$ cat src/rtl/serial_add_ctrl_if.sv
// Requester-side handshake and operand/result bundle for the bit-serial adder.
interface serial_add_ctrl_if #(
  parameter int WIDTH = 8
);
  logic             start;
  logic [WIDTH-1:0] A;
  logic [WIDTH-1:0] B;
  logic             Cin;
  logic             busy;
  logic             done;
  logic [WIDTH-1:0] Sum;
  logic             Cout;

  modport master (
    output start, A, B, Cin,
    input  busy, done, Sum, Cout
  );

  modport slave (
    input  start, A, B, Cin,
    output busy, done, Sum, Cout
  );
endinterface

$ cat src/rtl/serial_add_ctrl.sv
// Bit-serial adder sequencer: one 1-bit full-adder cell reused over WIDTH
// cycles, LSB first, behind a start/done handshake.
//
//   state  | meaning
//   IDLE   | waiting for start
//   RUN    | one operand bit pair added per edge
//   DONE   | result valid, done pulses; start here chains straight into RUN
module serial_add_ctrl #(
  parameter int WIDTH = 8
) (
  input  logic              clk,
  input  logic              rst,
  serial_add_ctrl_if.slave  bus
);
  localparam int CW = $clog2(WIDTH + 1);
  localparam logic [CW-1:0] LAST = CW'(WIDTH - 1);

  typedef enum logic [1:0] {
    S_IDLE = 2'd0,
    S_RUN  = 2'd1,
    S_DONE = 2'd2
  } state_e;

  state_e           state_q;
  logic [CW-1:0]    cnt_q;
  logic [WIDTH-1:0] a_sh_q, b_sh_q, sum_sh_q;
  logic             carry_q;
  logic             busy_q, done_q, cout_q;
  logic [WIDTH-1:0] sum_q;

  logic             fa_sum, fa_cout;
  logic [WIDTH-1:0] a_sh_d, b_sh_d, sum_sh_d;

  // The shared 1-bit full-adder cell, fed from the operand LSBs and carry.
  always_comb begin
    fa_sum  = a_sh_q[0] ^ b_sh_q[0] ^ carry_q;
    fa_cout = (a_sh_q[0] & b_sh_q[0]) | (carry_q & (a_sh_q[0] ^ b_sh_q[0]));
  end

  // Shift-and-OR form keeps WIDTH=1 legal (no zero-width slices).
  always_comb begin
    a_sh_d   = a_sh_q >> 1;
    b_sh_d   = b_sh_q >> 1;
    sum_sh_d = (sum_sh_q >> 1) | (WIDTH'(fa_sum) << (WIDTH - 1));
  end

  always_ff @(posedge clk) begin
    if (rst) begin
      state_q  <= S_IDLE;
      cnt_q    <= '0;
      a_sh_q   <= '0;
      b_sh_q   <= '0;
      sum_sh_q <= '0;
      carry_q  <= 1'b0;
      busy_q   <= 1'b0;
      done_q   <= 1'b0;
      sum_q    <= '0;
      cout_q   <= 1'b0;
    end else begin
      case (state_q)
        S_IDLE, S_DONE: begin
          done_q <= 1'b0;
          if (bus.start) begin
            state_q <= S_RUN;
            busy_q  <= 1'b1;
            a_sh_q  <= bus.A;
            b_sh_q  <= bus.B;
            carry_q <= bus.Cin;
            cnt_q   <= '0;
          end else begin
            state_q <= S_IDLE;
          end
        end
        S_RUN: begin
          a_sh_q   <= a_sh_d;
          b_sh_q   <= b_sh_d;
          sum_sh_q <= sum_sh_d;
          carry_q  <= fa_cout;
          if (cnt_q == LAST) begin
            state_q <= S_DONE;
            busy_q  <= 1'b0;
            done_q  <= 1'b1;
            sum_q   <= sum_sh_d;
            cout_q  <= fa_cout;
          end else begin
            cnt_q <= cnt_q + 1'b1;
          end
        end
        default: begin
          state_q <= S_IDLE;
          busy_q  <= 1'b0;
          done_q  <= 1'b0;
        end
      endcase
    end
  end

  assign bus.busy = busy_q;
  assign bus.done = done_q;
  assign bus.Sum  = sum_q;
  assign bus.Cout = cout_q;
endmodule

$ cat src/flat_wrapper.sv
// flat-port wrapper written by rule: the top's interface ports become plain ports
module serial_add_ctrl_flat 
#(
  parameter int WIDTH = 8
)
  (clk, rst, bus_start, bus_A, bus_B, bus_Cin, bus_busy, bus_done, bus_Sum, bus_Cout);
  serial_add_ctrl_if #(.WIDTH(WIDTH)) bus_i ();
  input  logic clk;
  input  logic rst;
  input wire logic [$bits(bus_i.start)-1:0] bus_start;
  input wire logic [$bits(bus_i.A)-1:0] bus_A;
  input wire logic [$bits(bus_i.B)-1:0] bus_B;
  input wire logic [$bits(bus_i.Cin)-1:0] bus_Cin;
  output wire logic [$bits(bus_i.busy)-1:0] bus_busy;
  output wire logic [$bits(bus_i.done)-1:0] bus_done;
  output wire logic [$bits(bus_i.Sum)-1:0] bus_Sum;
  output wire logic [$bits(bus_i.Cout)-1:0] bus_Cout;
  assign bus_i.start = bus_start;
  assign bus_i.A = bus_A;
  assign bus_i.B = bus_B;
  assign bus_i.Cin = bus_Cin;
  assign bus_busy = bus_i.busy;
  assign bus_done = bus_i.done;
  assign bus_Sum = bus_i.Sum;
  assign bus_Cout = bus_i.Cout;
  serial_add_ctrl #(.WIDTH(WIDTH)) u_core (.clk(clk), .rst(rst), .bus(bus_i));
endmodule
$ cat config.mk
export PLATFORM = asap7
export DESIGN_NAME = serial_add_ctrl_flat
export DESIGN_NICKNAME = d
export VERILOG_FILES = /design/src/rtl/serial_add_ctrl_if.sv /design/src/rtl/serial_add_ctrl.sv /design/src/flat_wrapper.sv
export SDC_FILE = /design/constraint.sdc
export NUM_CORES = 1
export LEC_CHECK = 0
export ABC_AREA = 1
export ABC_CLOCK_PERIOD_IN_PS = 1010
export BUFFER_PORTS_ARGS = -buffer_cell BUFx4_ASAP7_75t_R
export CORE_UTILIZATION = 35
export CORNER = WC
export CTS_CLUSTER_SIZE = 10
export DETAILED_ROUTE_END_ITERATION = 10
export HOLD_SLACK_MARGIN = 5.0
export SLEW_MARGIN = 10
export SYNTH_ARGS = -nofsm -noshare
export SYNTH_HDL_FRONTEND = slang
export SYNTH_SLANG_ARGS = --single-unit
$ cat constraint.sdc
# times in ps, capacitances in fF
create_clock -name clk -period 1010 [get_ports clk]
set_input_delay 50.5 -clock clk [delete_from_list [all_inputs] [get_ports clk]]
set_output_delay 50.5 -clock clk [all_outputs]
set_load 1 [all_outputs]
$ cat asap7_excerpts/config.mk
# Some lines of asap7/config.mk
# A value set with ?= is a default, which the design's own settings replace.
export DONT_USE_CELLS          = *x1p*_ASAP7* *xp*_ASAP7*
export DONT_USE_CELLS          += SDF* ICG*
export MIN_ROUTING_LAYER       ?= M2
export MIN_CLK_ROUTING_LAYER   ?= M4
export MAX_ROUTING_LAYER       ?= M7
$ cat asap7_excerpts/tech.lef
# Some lines of asap7/lef/asap7_tech_1x_201209.lef
LAYER M2
  TYPE ROUTING ;
  DIRECTION HORIZONTAL ;
  WIDTH 0.018 ;
  PITCH 0.045 0.036 ;
END M2
LAYER M3
  TYPE ROUTING ;
  DIRECTION VERTICAL ;
  PITCH 0.036 ;
  WIDTH 0.018 ;
END M3
LAYER M4
  TYPE ROUTING ;
  DIRECTION HORIZONTAL ;
  PITCH 0.048 ;
  WIDTH 0.024 ;
END M4
LAYER M5
  TYPE ROUTING ;
  DIRECTION VERTICAL ;
  PITCH 0.048 ;
  WIDTH 0.024 ;
END M5
LAYER M6
  TYPE ROUTING ;
  DIRECTION HORIZONTAL ;
  PITCH 0.064 ;
  WIDTH 0.032 ;
END M6
LAYER M7
  TYPE ROUTING ;
  DIRECTION VERTICAL ;
  PITCH 0.064 ;
  WIDTH 0.032 ;
  TYPE ROUTING ;
  DIRECTION VERTICAL ;
END M7
# Some lines of asap7/lef/asap7sc7p5t_28_R_1x_220121a.lef
SITE asap7sc7p5t
  CLASS CORE ;
  SIZE 0.054 BY 0.270 ;
END asap7sc7p5t
$ cat asap7_excerpts/setRC.tcl
# Some lines of asap7/setRC.tcl
# kohm/um and fF/um, for estimates until the routed wires are extracted.
set_layer_rc -layer M2 -resistance 4.62311E-02 -capacitance 1.84542E-01
set_layer_rc -layer M3 -resistance 3.63251E-02 -capacitance 1.53955E-01
set_layer_rc -layer M4 -resistance 2.03083E-02 -capacitance 1.89434E-01
set_layer_rc -layer M5 -resistance 1.93005E-02 -capacitance 1.71593E-01
set_layer_rc -layer M6 -resistance 1.18619E-02 -capacitance 1.76146E-01
set_layer_rc -layer M7 -resistance 1.25311E-02 -capacitance 1.47030E-01
set_wire_rc -signal -resistance 3.23151E-02 -capacitance 1.73323E-01
set_wire_rc -clock -resistance 5.13971E-02 -capacitance 1.44549E-01
$ cat asap7_excerpts/cells.lib
/* Parts of the Liberty data used for synthesis and timing (excerpt, values as in the source).
   Cells: for some kinds of gate, the type with the most total area after synthesis (run 1). Some
   cells of the worst setup path after synthesis (run 1) are included. Some of that path's arcs have
   their delay table, in full. Further tables are examples, with their first few index points only.
   Units and nominal conditions, the same in each file, are given once. Other cells, attributes and
   tables are omitted. */
/* asap7/lib/NLDM/asap7sc7p5t_AO_RVT_SS_nldm_211120.lib.gz */
library (asap7sc7p5t_AO_RVT_SS_nldm_211120) {
  delay_model : table_lookup;
  capacitive_load_unit (1,ff);
  leakage_power_unit : "1pW";
  time_unit : "1ps";
  voltage_unit : "1V";
  nom_temperature : 100;
  nom_voltage : 0.63;
  operating_conditions (PVT_0P63V_100C) {
    process : 1;
    temperature : 100;
    voltage : 0.63;
  }
  lu_table_template (delay_template_7x7_x1) {
    variable_1 : input_net_transition;
    variable_2 : total_output_net_capacitance;
  }
  cell (AOI21x1_ASAP7_75t_R) {
    area : 0.11664;
    leakage_power () {
      value : 1808.77;
    }
    pin (Y) {
      direction : output;
      function : "(!A1 * !B) + (!A2 * !B)";
      max_capacitance : 23.04;
      timing () {
        related_pin : "A1";
        timing_sense : negative_unate;
        timing_type : combinational;
        cell_rise (delay_template_7x7_x1) {
          index_1 ("5, 10, 20, 40, 80, 160, 320");
          index_2 ("0.36, 0.72, 1.44, 2.88, 5.76, 11.52, 23.04");
          values ( \
            "12.0445, 14.5027, 19.2358, 28.4941, 46.7844, 83.2488, 156.093", \
            "13.2334, 15.7095, 20.5111, 29.8034, 48.1686, 84.6802, 157.545", \
            "15.4834, 18.0804, 22.9073, 32.2839, 50.7573, 87.3244, 160.186", \
            "18.338, 21.5428, 27.2015, 37.0366, 55.6323, 92.2663, 165.26", \
            "22.2582, 26.2221, 33.3225, 45.2268, 65.6688, 102.351, 175.213", \
            "27.0795, 32.3916, 41.392, 56.5063, 81.243, 122.279, 195.439", \
            "33.5849, 40.2557, 51.9397, 71.538, 102.862, 152.812, 235.795" \
          );
        }
      }
    }
    pin (A1) {
      direction : input;
      capacitance : 1.02945;
    }
    pin (A2) {
      direction : input;
      capacitance : 0.885352;
    }
    pin (B) {
      direction : input;
      capacitance : 1.06635;
    }
  }
}
/* asap7/lib/NLDM/asap7sc7p5t_INVBUF_RVT_SS_nldm_220122.lib.gz */
library (asap7sc7p5t_INVBUF_RVT_SS_nldm_211120) {
  lu_table_template (delay_template_7x7_x1) {
    variable_1 : input_net_transition;
    variable_2 : total_output_net_capacitance;
  }
  cell (BUFx12f_ASAP7_75t_R) {
    area : 0.26244;
    pin (Y) {
      direction : output;
      function : "A";
      max_capacitance : 368.64;
      timing () {
        related_pin : "A";
        timing_sense : positive_unate;
        timing_type : combinational;
        cell_rise (delay_template_7x7_x1) {
          index_1 ("5, 10, 20, 40, 80, 160, 320");
          index_2 ("5.76, 11.52, 23.04, 46.08, 92.16, 184.32, 368.64");
          values ( \
            "20.9181, 24.8557, 31.7963, 44.8584, 70.4563, 121.402, 223.122", \
            "22.8209, 26.7596, 33.6961, 46.7635, 72.3666, 123.319, 225.032", \
            "26.4584, 30.3715, 37.3318, 50.3473, 75.9606, 126.935, 228.668", \
            "32.95, 36.8993, 43.8158, 56.9376, 82.5666, 133.532, 235.264", \
            "42.113, 46.1799, 53.2984, 66.4738, 92.1066, 143.016, 244.75", \
            "54.9534, 59.3618, 66.6964, 79.9182, 105.558, 156.542, 258.21", \
            "72.1665, 77.2751, 85.1705, 98.586, 124.202, 175.113, 277.101" \
          );
        }
      }
    }
    pin (A) {
      direction : input;
      capacitance : 2.17579;
    }
  }
  cell (INVx1_ASAP7_75t_R) {
    area : 0.04374;
    leakage_power () {
      value : 707.158;
    }
    pin (Y) {
      direction : output;
      function : "!A";
      max_capacitance : 46.08;
    }
    pin (A) {
      direction : input;
      capacitance : 0.578766;
    }
  }
}
/* asap7/lib/NLDM/asap7sc7p5t_SEQ_RVT_SS_nldm_220123.lib */
library (asap7sc7p5t_SEQ_RVT_SS_nldm_220123) {
  power_lut_template (passive_power_template_7x1) {
    variable_1 : input_transition_time;
  }
  cell (DFFHQNx1_ASAP7_75t_R) {
    area : 0.2916;
    leakage_power () {
      value : 3148.24;
    }
    pin (QN) {
      direction : output;
      function : "IQN";
      max_capacitance : 46.08;
    }
    pin (CLK) {
      direction : input;
      capacitance : 0.446638;
      internal_power () {
        when : "(!D * !QN)";
        fall_power (passive_power_template_7x1) {
          index_1 ("5, 10, 20");
          values ( \
            "0.451302, 0.449199, 0.445102" \
          );
        }
      }
    }
    pin (D) {
      direction : input;
      capacitance : 0.524726;
    }
    ff (IQN,IQNN) {
      clocked_on : "CLK";
      next_state : "!D";
    }
  }
}
Use of the excerpt's cells after synthesis (run 1)

Instances and area:

| library cell     | number | area of all instances (um^2) |
|---|---|---|
| DFFHQNx1         | 41     | 11.956 |
| AOI21x1          | 26     | 3.033 |
| INVx1            | 43     | 1.881 |
| BUFx12f          | 1      | 0.262 |
| other types (19) | 107    | 12.087 |
| total            | 218    | 29.218 |

Cell delays on the worst setup path before layout (run 1)

No wires, ideal clock.

Path type: register to register
Launch clock arrival: 0.0 ps

Arcs:

| library cell | pins      | transitions  | input slew (ps) | output load (fF) | arc delay (ps) |
|---|---|---|---|---|---|
| DFFHQNx1     | CLK to QN | rise to fall | 0.0             | 5.22             | 103.9 |
| NAND2x2      | A to Y    | fall to rise | 76.6            | 8.34             | 63.6 |
| INVx5        | A to Y    | rise to fall | 80.7            | 6.02             | 29.0 |
| NOR2x2       | B to Y    | fall to rise | 31.1            | 8.60             | 43.4 |
| BUFx12f      | A to Y    | rise to rise | 71.8            | 9.85             | 43.1 |
| NAND2x1      | B to Y    | rise to fall | 21.1            | 1.03             | 15.5 |
| AOI21x1      | A1 to Y   | fall to rise | 17.7            | 0.52             | 16.1 |

Data arrival time: 314.7 ps
Data required time: 980.1 ps
Setup slack: 665.4 ps

==> results of run 1 <==
[where the power goes]
part	total (mW)	leakage, nW	switching, mW	internal (mW)
sequential	0.0412	109	0.000829	0.0403
clock	0.0329	25.5	0.0127	0.0202
combinational	0.0152	286	0.00879	0.00613
[state kept, by name, indices dropped and copies added, names as in the netlist]
name / cells
u_core.a_sh_q: 8
u_core.b_sh_q: 8
u_core.bus.Cout: 1
u_core.bus.Sum: 8
u_core.bus.busy: 1
u_core.bus.done: 1
u_core.carry_q: 1
u_core.cnt_q: 4
u_core.state_q: 2
u_core.sum_sh_q: 7
[cell families (layout without fill, tap and decap cells)]
group / count (synthesis) / count (layout) / synth area share (%)
adders and majority gates: 1 / 1 / 0.699
DFF: 41 / 41 / 40.9
and+or+nand+nor: 45 / 45 / 17.6
xor gates and xnor gates: 1 / 1 / 0.549
buffers and inverters: 55 / 97 / 10.5
AOI/OAI and AO/OA: 75 / 75 / 29.7
[repair_timing]
action / CTS / global route
endpoints found under the hold margin: 10 / 4
resized for setup: 0 / 0
hold buffers: 10 / 4
endpoints found under the setup margin: 0 / 0
[cell type report]
cell class              count  share of cell area [%]
clock buffers               8                    3.69
well taps                  66                    5.42
inverters                  44                    5.58
repair buffers             45                    11.7
flip-flops and latches     41                    33.6
multi-input cells         122                    40.0
[path summary, 6_finish.rpt]
path	startpoint	endpoint	depth (start not counted)
worst max-delay path	u_core.state_q[0]	u_core.cnt_q[0]	5
worst min-delay path	bus_Cin	u_core.carry_q	3
worst max register to register	u_core.state_q[0]	u_core.cnt_q[0]	5
worst min register to register	u_core.a_sh_q[7]	u_core.a_sh_q[6]	3
[stage by stage]
step           instance area, um^2  hold WS [ps]  util (%)  std cells  power (mW)
2_1_floorplan                 29.2          62.1         -        218      0.0550
3_3_place_gp                  33.2          89.6      41.1        304      0.0573
3_5_place_dp                  33.2          89.7      41.1        304      0.0574
4_1_cts                       35.2          5.67      43.6        322      0.0898
5_1_grt                       35.5          8.15      44.0        326      0.0920
6_report                      35.5          13.4      44.0        326      0.0893
[worst max-delay path, cell delays in order (launching register included)]
cell,delay [ps]
DFFHQNx1,126
NOR2x2,89
BUFx2,135
OAI21x1,88
AO21x1,55
NOR2x1,16
[metal layers]
layer / vias to the layer above / global-route usage (%) / wire [um] / part of all wire [%]
M1: 783 / - / - / -
M2: 959 / 10.1 / 185 / 41
M3: 50 / 9.52 / 217 / 48
M4: 24 / 1.76 / 23 / 5.1
M5: 0 / 2.00 / 22 / 4.9
M6: 0 / 0 / 0 / 0
M7: - / 0 / 0 / 0
[placed cells by master (no fill, tap or decap)]
master,count
AND2x2,5
AND3x1,2
AO21x1,13
AOI211x1,1
AOI21x1,26
AOI221x1,1
AOI22x1,14
BUFx2,21
BUFx24,2
BUFx4,30
DFFHQNx1,41
FAx1,1
INVx1,43
INVx5,1
NAND2x1,16
NAND2x2,4
NAND3x1,11
NOR2x1,4
NOR2x2,3
OA21x2,16
OAI21x1,4
XOR2x2,1
==> impl_metrics.csv, run 1 <==
group,metric,value,unit
status,run_status,"finished, final reports clean",
layout,flow.area_growth_from_synthesis,21.6,%
route,drt_iter0_markers,82,
timing,timing.final.setup_violations,0,
synthesis,synth_top_flop_cell,"DFFHQNx1",
route,ant_nets,0,
power_and_ir_drop,pwr_density_cell,2510,mW/mm^2
synthesis,top_area_cells_in_the_synthesized_netlist,"DFFHQNx1, AOI21x1, AOI22x1",
clocking,numClockSinks,41,
route,vias,1816,
global_route,gr-total-overflow,0,
synthesis,synthesis.instances,218,
floorplan,die_boundary_height,11.1,um
clocking,cts_root_buffer,"BUFx2",
clocking,clk_pin_slew_worst_paths,63,ps
synthesis,syn-cell-area,29.2,um^2
synthesis,sequential_element_share_of_the_synthesized_area,40.9,%
critical_path,endpoint_kind,"flop",
layout,multi_input_comb_area,14.2,um^2
clocking,htree_levels,2,
timing,fin_ws,470,ps
synthesis,syn_nets,239,
global_route,first_global_vias,1813,
placed_design,pre_cts_slack,480,ps
timing,count_of_pins_over_their_slew_limit,0,
timing,timing_hold_violations_final,0,
layout,layout-drive-gt1-share,31.9,%
synthesis,yosysTopAreaCellShare,40.9,%
layout,num-fill-cells,419,
timing,finClkSkew,10.2,ps
critical_path,critical_path_required,1070,ps
run,max_cap_violations,0,
clocking,insertion_delay,81,ps
worst_hold_path,worstHoldPathType,"input port to flop",
synthesis,synth.cells.most_frequent,"INVx1, DFFHQNx1, AOI21x1",
route,via_count_normalized_by_instance_count,5.57,
synthesis,synth_cell_types,23,
timing,crit_path_time_final,540,ps
clocking,clockBufferDepth,2,
critical_path,reg2reg_setup_slack,470,ps
floorplan,top_level_ports,31,
timing,fin_setup_tns,0,ps
synthesis,syn_avg_cell_area,0.134,um^2
clocking,cts_inserted_buffers,5,
clocking,postCtsSetupBuffers,0,
synthesis,synth-warning-count,1,
clocking,cts_tree,"done",
synthesis,post-synth-top-count-cell,"INVx1",
layout,design.final.nets,280,
global_route,grt_use_total,4.79,%
global_route,pin_count_of_the_biggest_net_entering_global_routing,33,
critical_path,crit_arrival,599,ps
floorplan,rows,33,
placed_design,routabilityCongestion,0.508,
route,drc,0,
placed_design,detailedPlacementHpwl,326,um
placed_design,io_buffer_count,30,
critical_path,path_type_of_the_worst_setup_path,"flop to flop",
route,detail_route.first_pass.iterations,4,
synthesis,synth.largest_area_cell,"DFFHQNx1",
timing,maxSlewHeadroom,39.3,%
layout,final-seq-area,12.0,um^2
floorplan,die_w,11.1,um
timing,max_slew.worst_pin.slew,194,ps
timing,final_min_period_over_clock_period,53.4,%
critical_path,worst-path-max-fanout,28,
route,wl_per_cell,1.38,um
timing,fmax,1850,MHz
floorplan,core,80.8,um^2
critical_path,worstSetupStartpointType,"flop",
power_and_ir_drop,total_leakage_power,420,nW
layout,insertedDiodeCount,0,
floorplan,design.die.area,124,um^2
power_and_ir_drop,vdd.ir_drop.worst,0.735,mV
route,drt_wl_total,449,um
global_route,grt_first_pass_wirelength,775,um
synthesis,synth-async-reset-ratio,0,%
synthesis,yosys_register_bits,41,
timing,rsz0062_at_grt,"false",
floorplan,initial_core_utilization,36.1,%
No activity file was read; power rests on OpenSTA's default activity.
==> run 2, diff against run 1 <==
--- a/config.mk
+++ b/config.mk
@@ -5,8 +5,8 @@
 export SDC_FILE = /design/constraint.sdc
 export NUM_CORES = 1
 export LEC_CHECK = 0
-export ABC_AREA = 1
-export ABC_CLOCK_PERIOD_IN_PS = 1010
+export ABC_AREA = 0
+export ABC_CLOCK_PERIOD_IN_PS = 510
 export BUFFER_PORTS_ARGS = -buffer_cell BUFx4_ASAP7_75t_R
 export CORE_UTILIZATION = 35
 export CORNER = WC
==> constraint.sdc (replaced) <==
# times in ps, capacitances in fF
create_clock -name clk -period 510 [get_ports clk]
set_input_delay 25.5 -clock clk [delete_from_list [all_inputs] [get_ports clk]]
set_output_delay 25.5 -clock clk [all_outputs]
set_load 1 [all_outputs]
==> run 2 against run 1 <==
Compared with the run above:
- final area decreased by 5.6%
- combinational power rose by 56%
- first-iteration DRC count decreased by 30%
- clock skew is 1.4 ps lower
- sequential cell count unchanged
- largest cell class is now registers
- die area shrank 4.1%
- worst setup slack got worse by 350 ps
- wire length is 2.9% lower
- utilization down 0.13 points
- count of clock-buffer cells in the layout stayed put
==> impl_metrics.csv, run 2 <==
group,metric,value,unit
floorplan,rows,32,
clocking,cts_inserted_buffers,5,
critical_path,worstSetupStartpointType,"flop",
layout,final_design_area_no_fill,33.5,um^2
layout,insertedDiodeCount,0,
global_route,gr-total-overflow,0,
power_and_ir_drop,pwr_density_cell,5590,mW/mm^2
synthesis,synth_top_flop_cell,"DFFHQNx1",
synthesis,synth_cell_types,24,
worst_hold_path,worstHoldPathType,"input port to flop",
critical_path,slowest_delay,114,ps
floorplan,core,76.5,um^2
floorplan,top_level_ports,31,
critical_path,critical_path_required,578,ps
placed_design,io_buffer_count,30,
synthesis,top_area_cells_in_the_synthesized_netlist,"DFFHQNx1, OA211x2, OA21x2",
route,ant_nets,0,
timing,fin_setup_tns,0,ps
timing,rsz0062_at_grt,"false",
route,drt_wl_total,436,um
synthesis,synth-warning-count,1,
global_route,grt_use_total,4.67,%
clocking,post_cts_hold_buffer_count,5,
status,run_status,"finished, final reports clean",
global_route,grt_first_pass_wirelength,737,um
clocking,insertion_delay,84,ps
global_route,first_global_vias,1710,
power_and_ir_drop,vdd.ir_drop.worst,1.78,mV
power_and_ir_drop,fin_total_pwr,0.188,mW
route,drc,0,
timing,final_min_period_over_clock_period,77.0,%
placed_design,pre_cts_slack,119,ps
critical_path,crit_arrival,461,ps
global_route,pin_count_of_the_biggest_net_entering_global_routing,31,
layout,final_core_utilization,43.8,%
synthesis,syn-cell-area,27.7,um^2
synthesis,post-synth-top-count-cell,"DFFHQNx1",
clocking,clockBufferDepth,2,
floorplan,die_w,10.9,um
critical_path,reg2reg_setup_slack,117,ps
critical_path,path_type_of_the_worst_setup_path,"flop to flop",
floorplan,design.die.area,119,um^2
synthesis,synthesis.instances,220,
clocking,htree_levels,2,
layout,layout-drive-gt1-share,42.5,%
timing,timing.final.setup_violations,0,
run,max_cap_violations,0,
layout,finish.cell_count_without_fillers,316,
synthesis,synth.cells.most_frequent,"DFFHQNx1, INVx1, BUFx2",
placed_design,routabilityCongestion,0.499,
critical_path,endpoint_kind,"flop",
placed_design,detailedPlacementHpwl,297,um
layout,design.final.nets,272,
synthesis,sequential_element_share_of_the_synthesized_area,43.1,%
route,drt_iter0_markers,57,
timing,fin_ws,117,ps
clocking,cts_root_buffer,"BUFx2",
timing,crit_path_time_final,393,ps
synthesis,synth-async-reset-ratio,0,%
clocking,clk_pin_slew_worst_paths,65,ps
floorplan,die_boundary_height,10.9,um
route,via_count_normalized_by_instance_count,5.82,
floorplan,initial_core_utilization,36.3,%
clocking,numClockSinks,41,
critical_path,critical_path.top_delay_family,"flip-flops",
synthesis,syn_nets,241,
timing,timing_hold_violations_final,0,
clocking,ctsResizeCount,0,
critical_path,worst-path-max-fanout,19,
route,detail_route.first_pass.iterations,2,
layout,flow.area_growth_from_synthesis,20.9,%
synthesis,yosysTopAreaCellShare,43.1,%
layout,num-fill-cells,410,
layout,most_common_cell_after_layout_fill_and_taps_aside,"DFFHQNx1",
synthesis,yosys_register_bits,41,
clocking,cts_tree,"done",
critical_path,critPathBufInv,1,
synthesis,syn_avg_cell_area,0.126,um^2
timing,final.hold.worst_slack,13.8,ps
timing,maxSlewHeadroom,55.4,%
route,vias,1840,
route,wl_per_cell,1.38,um
timing,finClkSkew,8.76,ps
clocking,postCtsSetupBuffers,0,
placed_design,dpl.cell_count,288,
timing,count_of_pins_over_their_slew_limit,0,
power_and_ir_drop,total_leakage_power,425,nW
timing,max_slew.worst_pin.slew,143,ps
synthesis,synth.largest_area_cell,"DFFHQNx1",
critical_path,crit_slowest_cell,"DFFHQNx1",
layout,most-common-layout-cells,"DFFHQNx1, INVx1, BUFx4",
critical_path,cell_by_cell_trace_of_the_critical_path,"AND2x2, AO21x1, BUFx2, OA21x2, NOR2x1",
timing,fmax,2550,MHz
placed_design,placed_area,30.4,um^2
run 2: area by class of cell:
| cell class | instances | area [um^2] | area share (%) |
|---|---|---|---|
| multi-input combinational | 112 | 11.6 | 34.5 |
| tap | 64 | 1.87 | 5.57 |
| inverter | 37 | 1.65 | 4.91 |
| timing repair buffer | 54 | 4.81 | 14.3 |
| sequential | 41 | 12.0 | 35.7 |
| clock buffer | 8 | 1.68 | 5.00 |
run 2: report_power, final:
part	switching, mW	internal [mW]
registers	0.00318	0.0797
clock network	0.0267	0.0540
logic	0.0106	0.0129
run 2: path summary, 6_finish.rpt:
kind                     startpoint                to  cells after the start
setup / recovery  u_core.state_q[0]  u_core.a_sh_q[7]                      5
hold reg to reg     u_core.bus.done   u_core.bus.done                      2
hold / removal            bus_start   u_core.cnt_q[3]                      4
setup reg to reg  u_core.state_q[0]  u_core.a_sh_q[7]                      5
run 2: routing by layer:
| metal | routed length (um) | share of wire (%) | global-route usage (%) | up-vias |
|---|---|---|---|---|
| M1 | - | - | - | 772 |
| M2 | 196 | 45 | 11.0 | 968 |
| M3 | 196 | 45 | 8.24 | 82 |
| M4 | 27 | 6.2 | 2.04 | 18 |
| M5 | 15 | 3.4 | 1.63 | 0 |
| M6 | 0 | 0 | 0 | 0 |
| M7 | 0 | 0 | 0 | - |
run 2: worst register-to-register path: stages (launching register included):
cell	delay [ps]
DFFHQNx1	114
AND2x2	76
AO21x1	45
BUFx2	68
OA21x2	60
NOR2x1	16
run 2: cells by family after synthesis:
logic type | share of synthesized area (%)
AO/OA/AOI/OAI | 22.5
XOR/XNOR | 1.16
adder cells (fa/ha/maj) | 0.736
buffers and inverters | 15.2
flip-flops | 43.1
AND/OR/NAND/NOR | 17.3
==> run 3, diff against run 2 <==
--- a/config.mk
+++ b/config.mk
@@ -5,8 +5,8 @@
 export SDC_FILE = /design/constraint.sdc
 export NUM_CORES = 1
 export LEC_CHECK = 0
-export ABC_AREA = 0
-export ABC_CLOCK_PERIOD_IN_PS = 510
+export ABC_AREA = 1
+export ABC_CLOCK_PERIOD_IN_PS = 360
 export BUFFER_PORTS_ARGS = -buffer_cell BUFx4_ASAP7_75t_R
 export CORE_UTILIZATION = 35
 export CORNER = WC
==> constraint.sdc (replaced) <==
# times in ps, capacitances in fF
create_clock -name clk -period 360 [get_ports clk]
set_input_delay 18 -clock clk [delete_from_list [all_inputs] [get_ports clk]]
set_output_delay 18 -clock clk [all_outputs]
set_load 1 [all_outputs]
==> run 3 against run 2 <==
Compared with the run above:
- global-route usage rose by 0.59 points
- register-to-register slack got worse by 110 ps
- sequential share of layout area decreased by 4.0 points
- largest cell class is now multi-input combinational cells
- sequential power is 39% higher
- clock skew rose by 0.31 ps
- wire length rose by 11%
- critical endpoint is now u_core.cnt_q[2]
==> impl_metrics.csv, run 3 (same netlist as run 1, synthesis figures left out) <==
group,metric,value,unit
route,drt_iter0_markers,31,
critical_path,crit_arrival,413,ps
floorplan,rows,33,
power_and_ir_drop,total_switching_power,0.0623,mW
clocking,insertion_delay,80,ps
layout,final_core_utilization,46.7,%
critical_path,path_type_of_the_worst_setup_path,"flop to flop",
critical_path,crit_slowest_cell,"DFFHQNx1",
worst_hold_path,worstHoldPathType,"input port to flop",
critical_path,r2r_end,"u_core.cnt_q[2]",
clocking,cts_inserted_buffers,5,
timing,count_of_pins_over_their_slew_limit,0,
timing,fmax,2850,MHz
critical_path,ff2ff_path_depth,7,
placed_design,detailedPlacementHpwl,339,um
placed_design,io_buffer_count,30,
layout,design.final.nets,315,
global_route,first_global_vias,1967,
global_route,grt_first_pass_wirelength,836,um
global_route,grt_use_total,5.26,%
layout,layout-drive-gt1-share,39.8,%
floorplan,design.die.area,124,um^2
clocking,cts_root_buffer,"BUFx2",
clocking,cts_tree,"done",
critical_path,endpoint_kind,"flop",
critical_path,cell_by_cell_trace_of_the_critical_path,"INVx1, NOR2x2, BUFx5, OAI21x1, BUFx3, NAND3x1, AOI21x1",
route,vias,1983,
global_route,gr-total-overflow,0,
floorplan,die_w,11.1,um
route,via_count_normalized_by_instance_count,5.51,
clocking,clk_pin_slew_worst_paths,54,ps
clocking,numClockSinks,41,
timing,final_min_period_over_clock_period,97.6,%
worst_hold_path,timing.hold.worst.start,"rst",
power_and_ir_drop,pwr_density_cell,5820,mW/mm^2
placed_design,routabilityCongestion,0.510,
route,ant_nets,0,
critical_path,slowest_delay,102,ps
route,drt_wl_total,485,um
power_and_ir_drop,vdd.ir_drop.worst,1.98,mV
run,max_cap_violations,0,
timing,timing_hold_violations_final,0,
timing,maxSlewHeadroom,58.5,%
critical_path,reg2reg_setup_slack,9,ps
timing,max_slew.worst_pin.slew,133,ps
critical_path,worstSetupStartpointType,"flop",
floorplan,core,80.8,um^2
route,drc,0,
layout,insertedDiodeCount,0,
worst_hold_path,worst_hold_path.num_cells,4,
critical_path,r2r-start,"u_core.state_q[1]",
floorplan,top_level_ports,31,
power_and_ir_drop,total_leakage_power,454,nW
timing,finClkSkew,9.08,ps
layout,most-common-layout-cells,"BUFx2, INVx1, DFFHQNx1",
power_and_ir_drop,cell_internal_pwr,0.157,mW
floorplan,initial_core_utilization,36.1,%
power_and_ir_drop,swShare,28.4,%
layout,most_common_cell_after_layout_fill_and_taps_aside,"BUFx2",
route,wl_per_cell,1.35,um
power_and_ir_drop,pwr-share-seq,52.4,%
timing,fin_setup_tns,0,ps
global_route,pin_count_of_the_biggest_net_entering_global_routing,20,
critical_path,critical_path_required,421,ps
clocking,clockBufferDepth,2,
worst_hold_path,worstHoldEndpoint,"u_core.bus.busy",
critical_path,worst-path-max-fanout,19,
route,detail_route.first_pass.iterations,4,
status,run_status,"finished, final reports clean",
layout,flow.area_growth_from_synthesis,29.1,%
power_and_ir_drop,clock_power_share,25.1,%
timing,final.hold.worst_slack,10.1,ps
timing,crit_path_time_final,351,ps
layout,num-fill-cells,431,
power_and_ir_drop,pwr-share-comb,22.6,%
clocking,htree_levels,2,
timing,timing.final.setup_violations,0,
floorplan,die_boundary_height,11.1,um
-- run 3: changes by cell type in the layout (fill, tap and decap cells not counted), sizes merged, moves of 12 or more --
cell / change
BUF: +24
AOI21: +25
OA211: -17
NOR2: -12
AO32: -16
AOI22: +14
-- run 3: timing repair --
| action | in CTS | in global routing |
|---|---|---|
| endpoints found under the hold margin | 27 | 0 |
| setup endpoints to repair | 1 | 1 |
| setup buffers | 2 | 4 |
| gates cloned | 0 | 0 |
| hold buffers | 32 | 0 |
| resized for setup | 0 | 0 |
-- run 3: metrics by stage --
stage	power (mW)	cells	worst slack, ps	instance area, um^2
2_1_floorplan	0.154	218	15.4	29.2
3_5_place_dp	0.163	315	5.74	34.2
6_report	0.219	360	8.82	37.7
3_3_place_gp	0.163	315	9.16	34.2
5_1_grt	0.226	360	-4.22	37.7
4_1_cts	0.220	356	5.22	37.3
-- run 3: power groups by stage --
stage	Clock (mW)	Sequential (mW)	Combinational, mW
floorplan	0	0.120	0.0342
global placement	0	0.120	0.0431
detailed placement	0	0.120	0.0430
CTS	0.0562	0.115	0.0485
global route	0.0590	0.115	0.0522
finish	0.0550	0.115	0.0496
-- run 3: how the worst max path moves through the flow --
stage / slack (ps) / endpoint / cells past startpoint / startpoint
final: 9 / u_core.cnt_q[2] / 7 / u_core.state_q[1]
after global routing: -4 / u_core.cnt_q[2] / 7 / u_core.state_q[1]
after CTS: 5 / u_core.cnt_q[0] / 6 / u_core.state_q[1]
after detailed placement: 6 / u_core.cnt_q[0] / 5 / u_core.state_q[0]
after global placement: 9 / u_core.cnt_q[0] / 5 / u_core.state_q[0]
after floorplan: 15 / u_core.a_sh_q[6] / 6 / u_core.state_q[0]
-- run 3: critical path, delay by kind of cell, from the launching register on --
family	cells	cell delay [ps]
buf+inv	3	133
flops	1	102
simple gates	2	43
compound gates	2	51
-- run 3: routing by layer --
layer	global-route usage, %	up-vias	routed length (um)
M1	-	852	-
M2	11.6	1036	198
M3	10.1	73	235
M4	1.73	22	29
M5	2.20	0	22
M6	0	0	0
M7	0	-	0
-- run 3: layout make-up --
| class | count | area, um^2 | area share [%] |
|---|---|---|---|
| Multi-Input combinational cell | 122 | 14.2 | 37.6 |
| Timing Repair Buffer | 80 | 7.01 | 18.6 |
| Clock buffer | 6 | 0.569 | 1.51 |
| Inverter | 44 | 1.98 | 5.26 |
| Clock inverter | 1 | 0.0729 | 0.193 |
| Tap cell | 66 | 1.92 | 5.10 |
| Sequential cell | 41 | 12.0 | 31.7 |
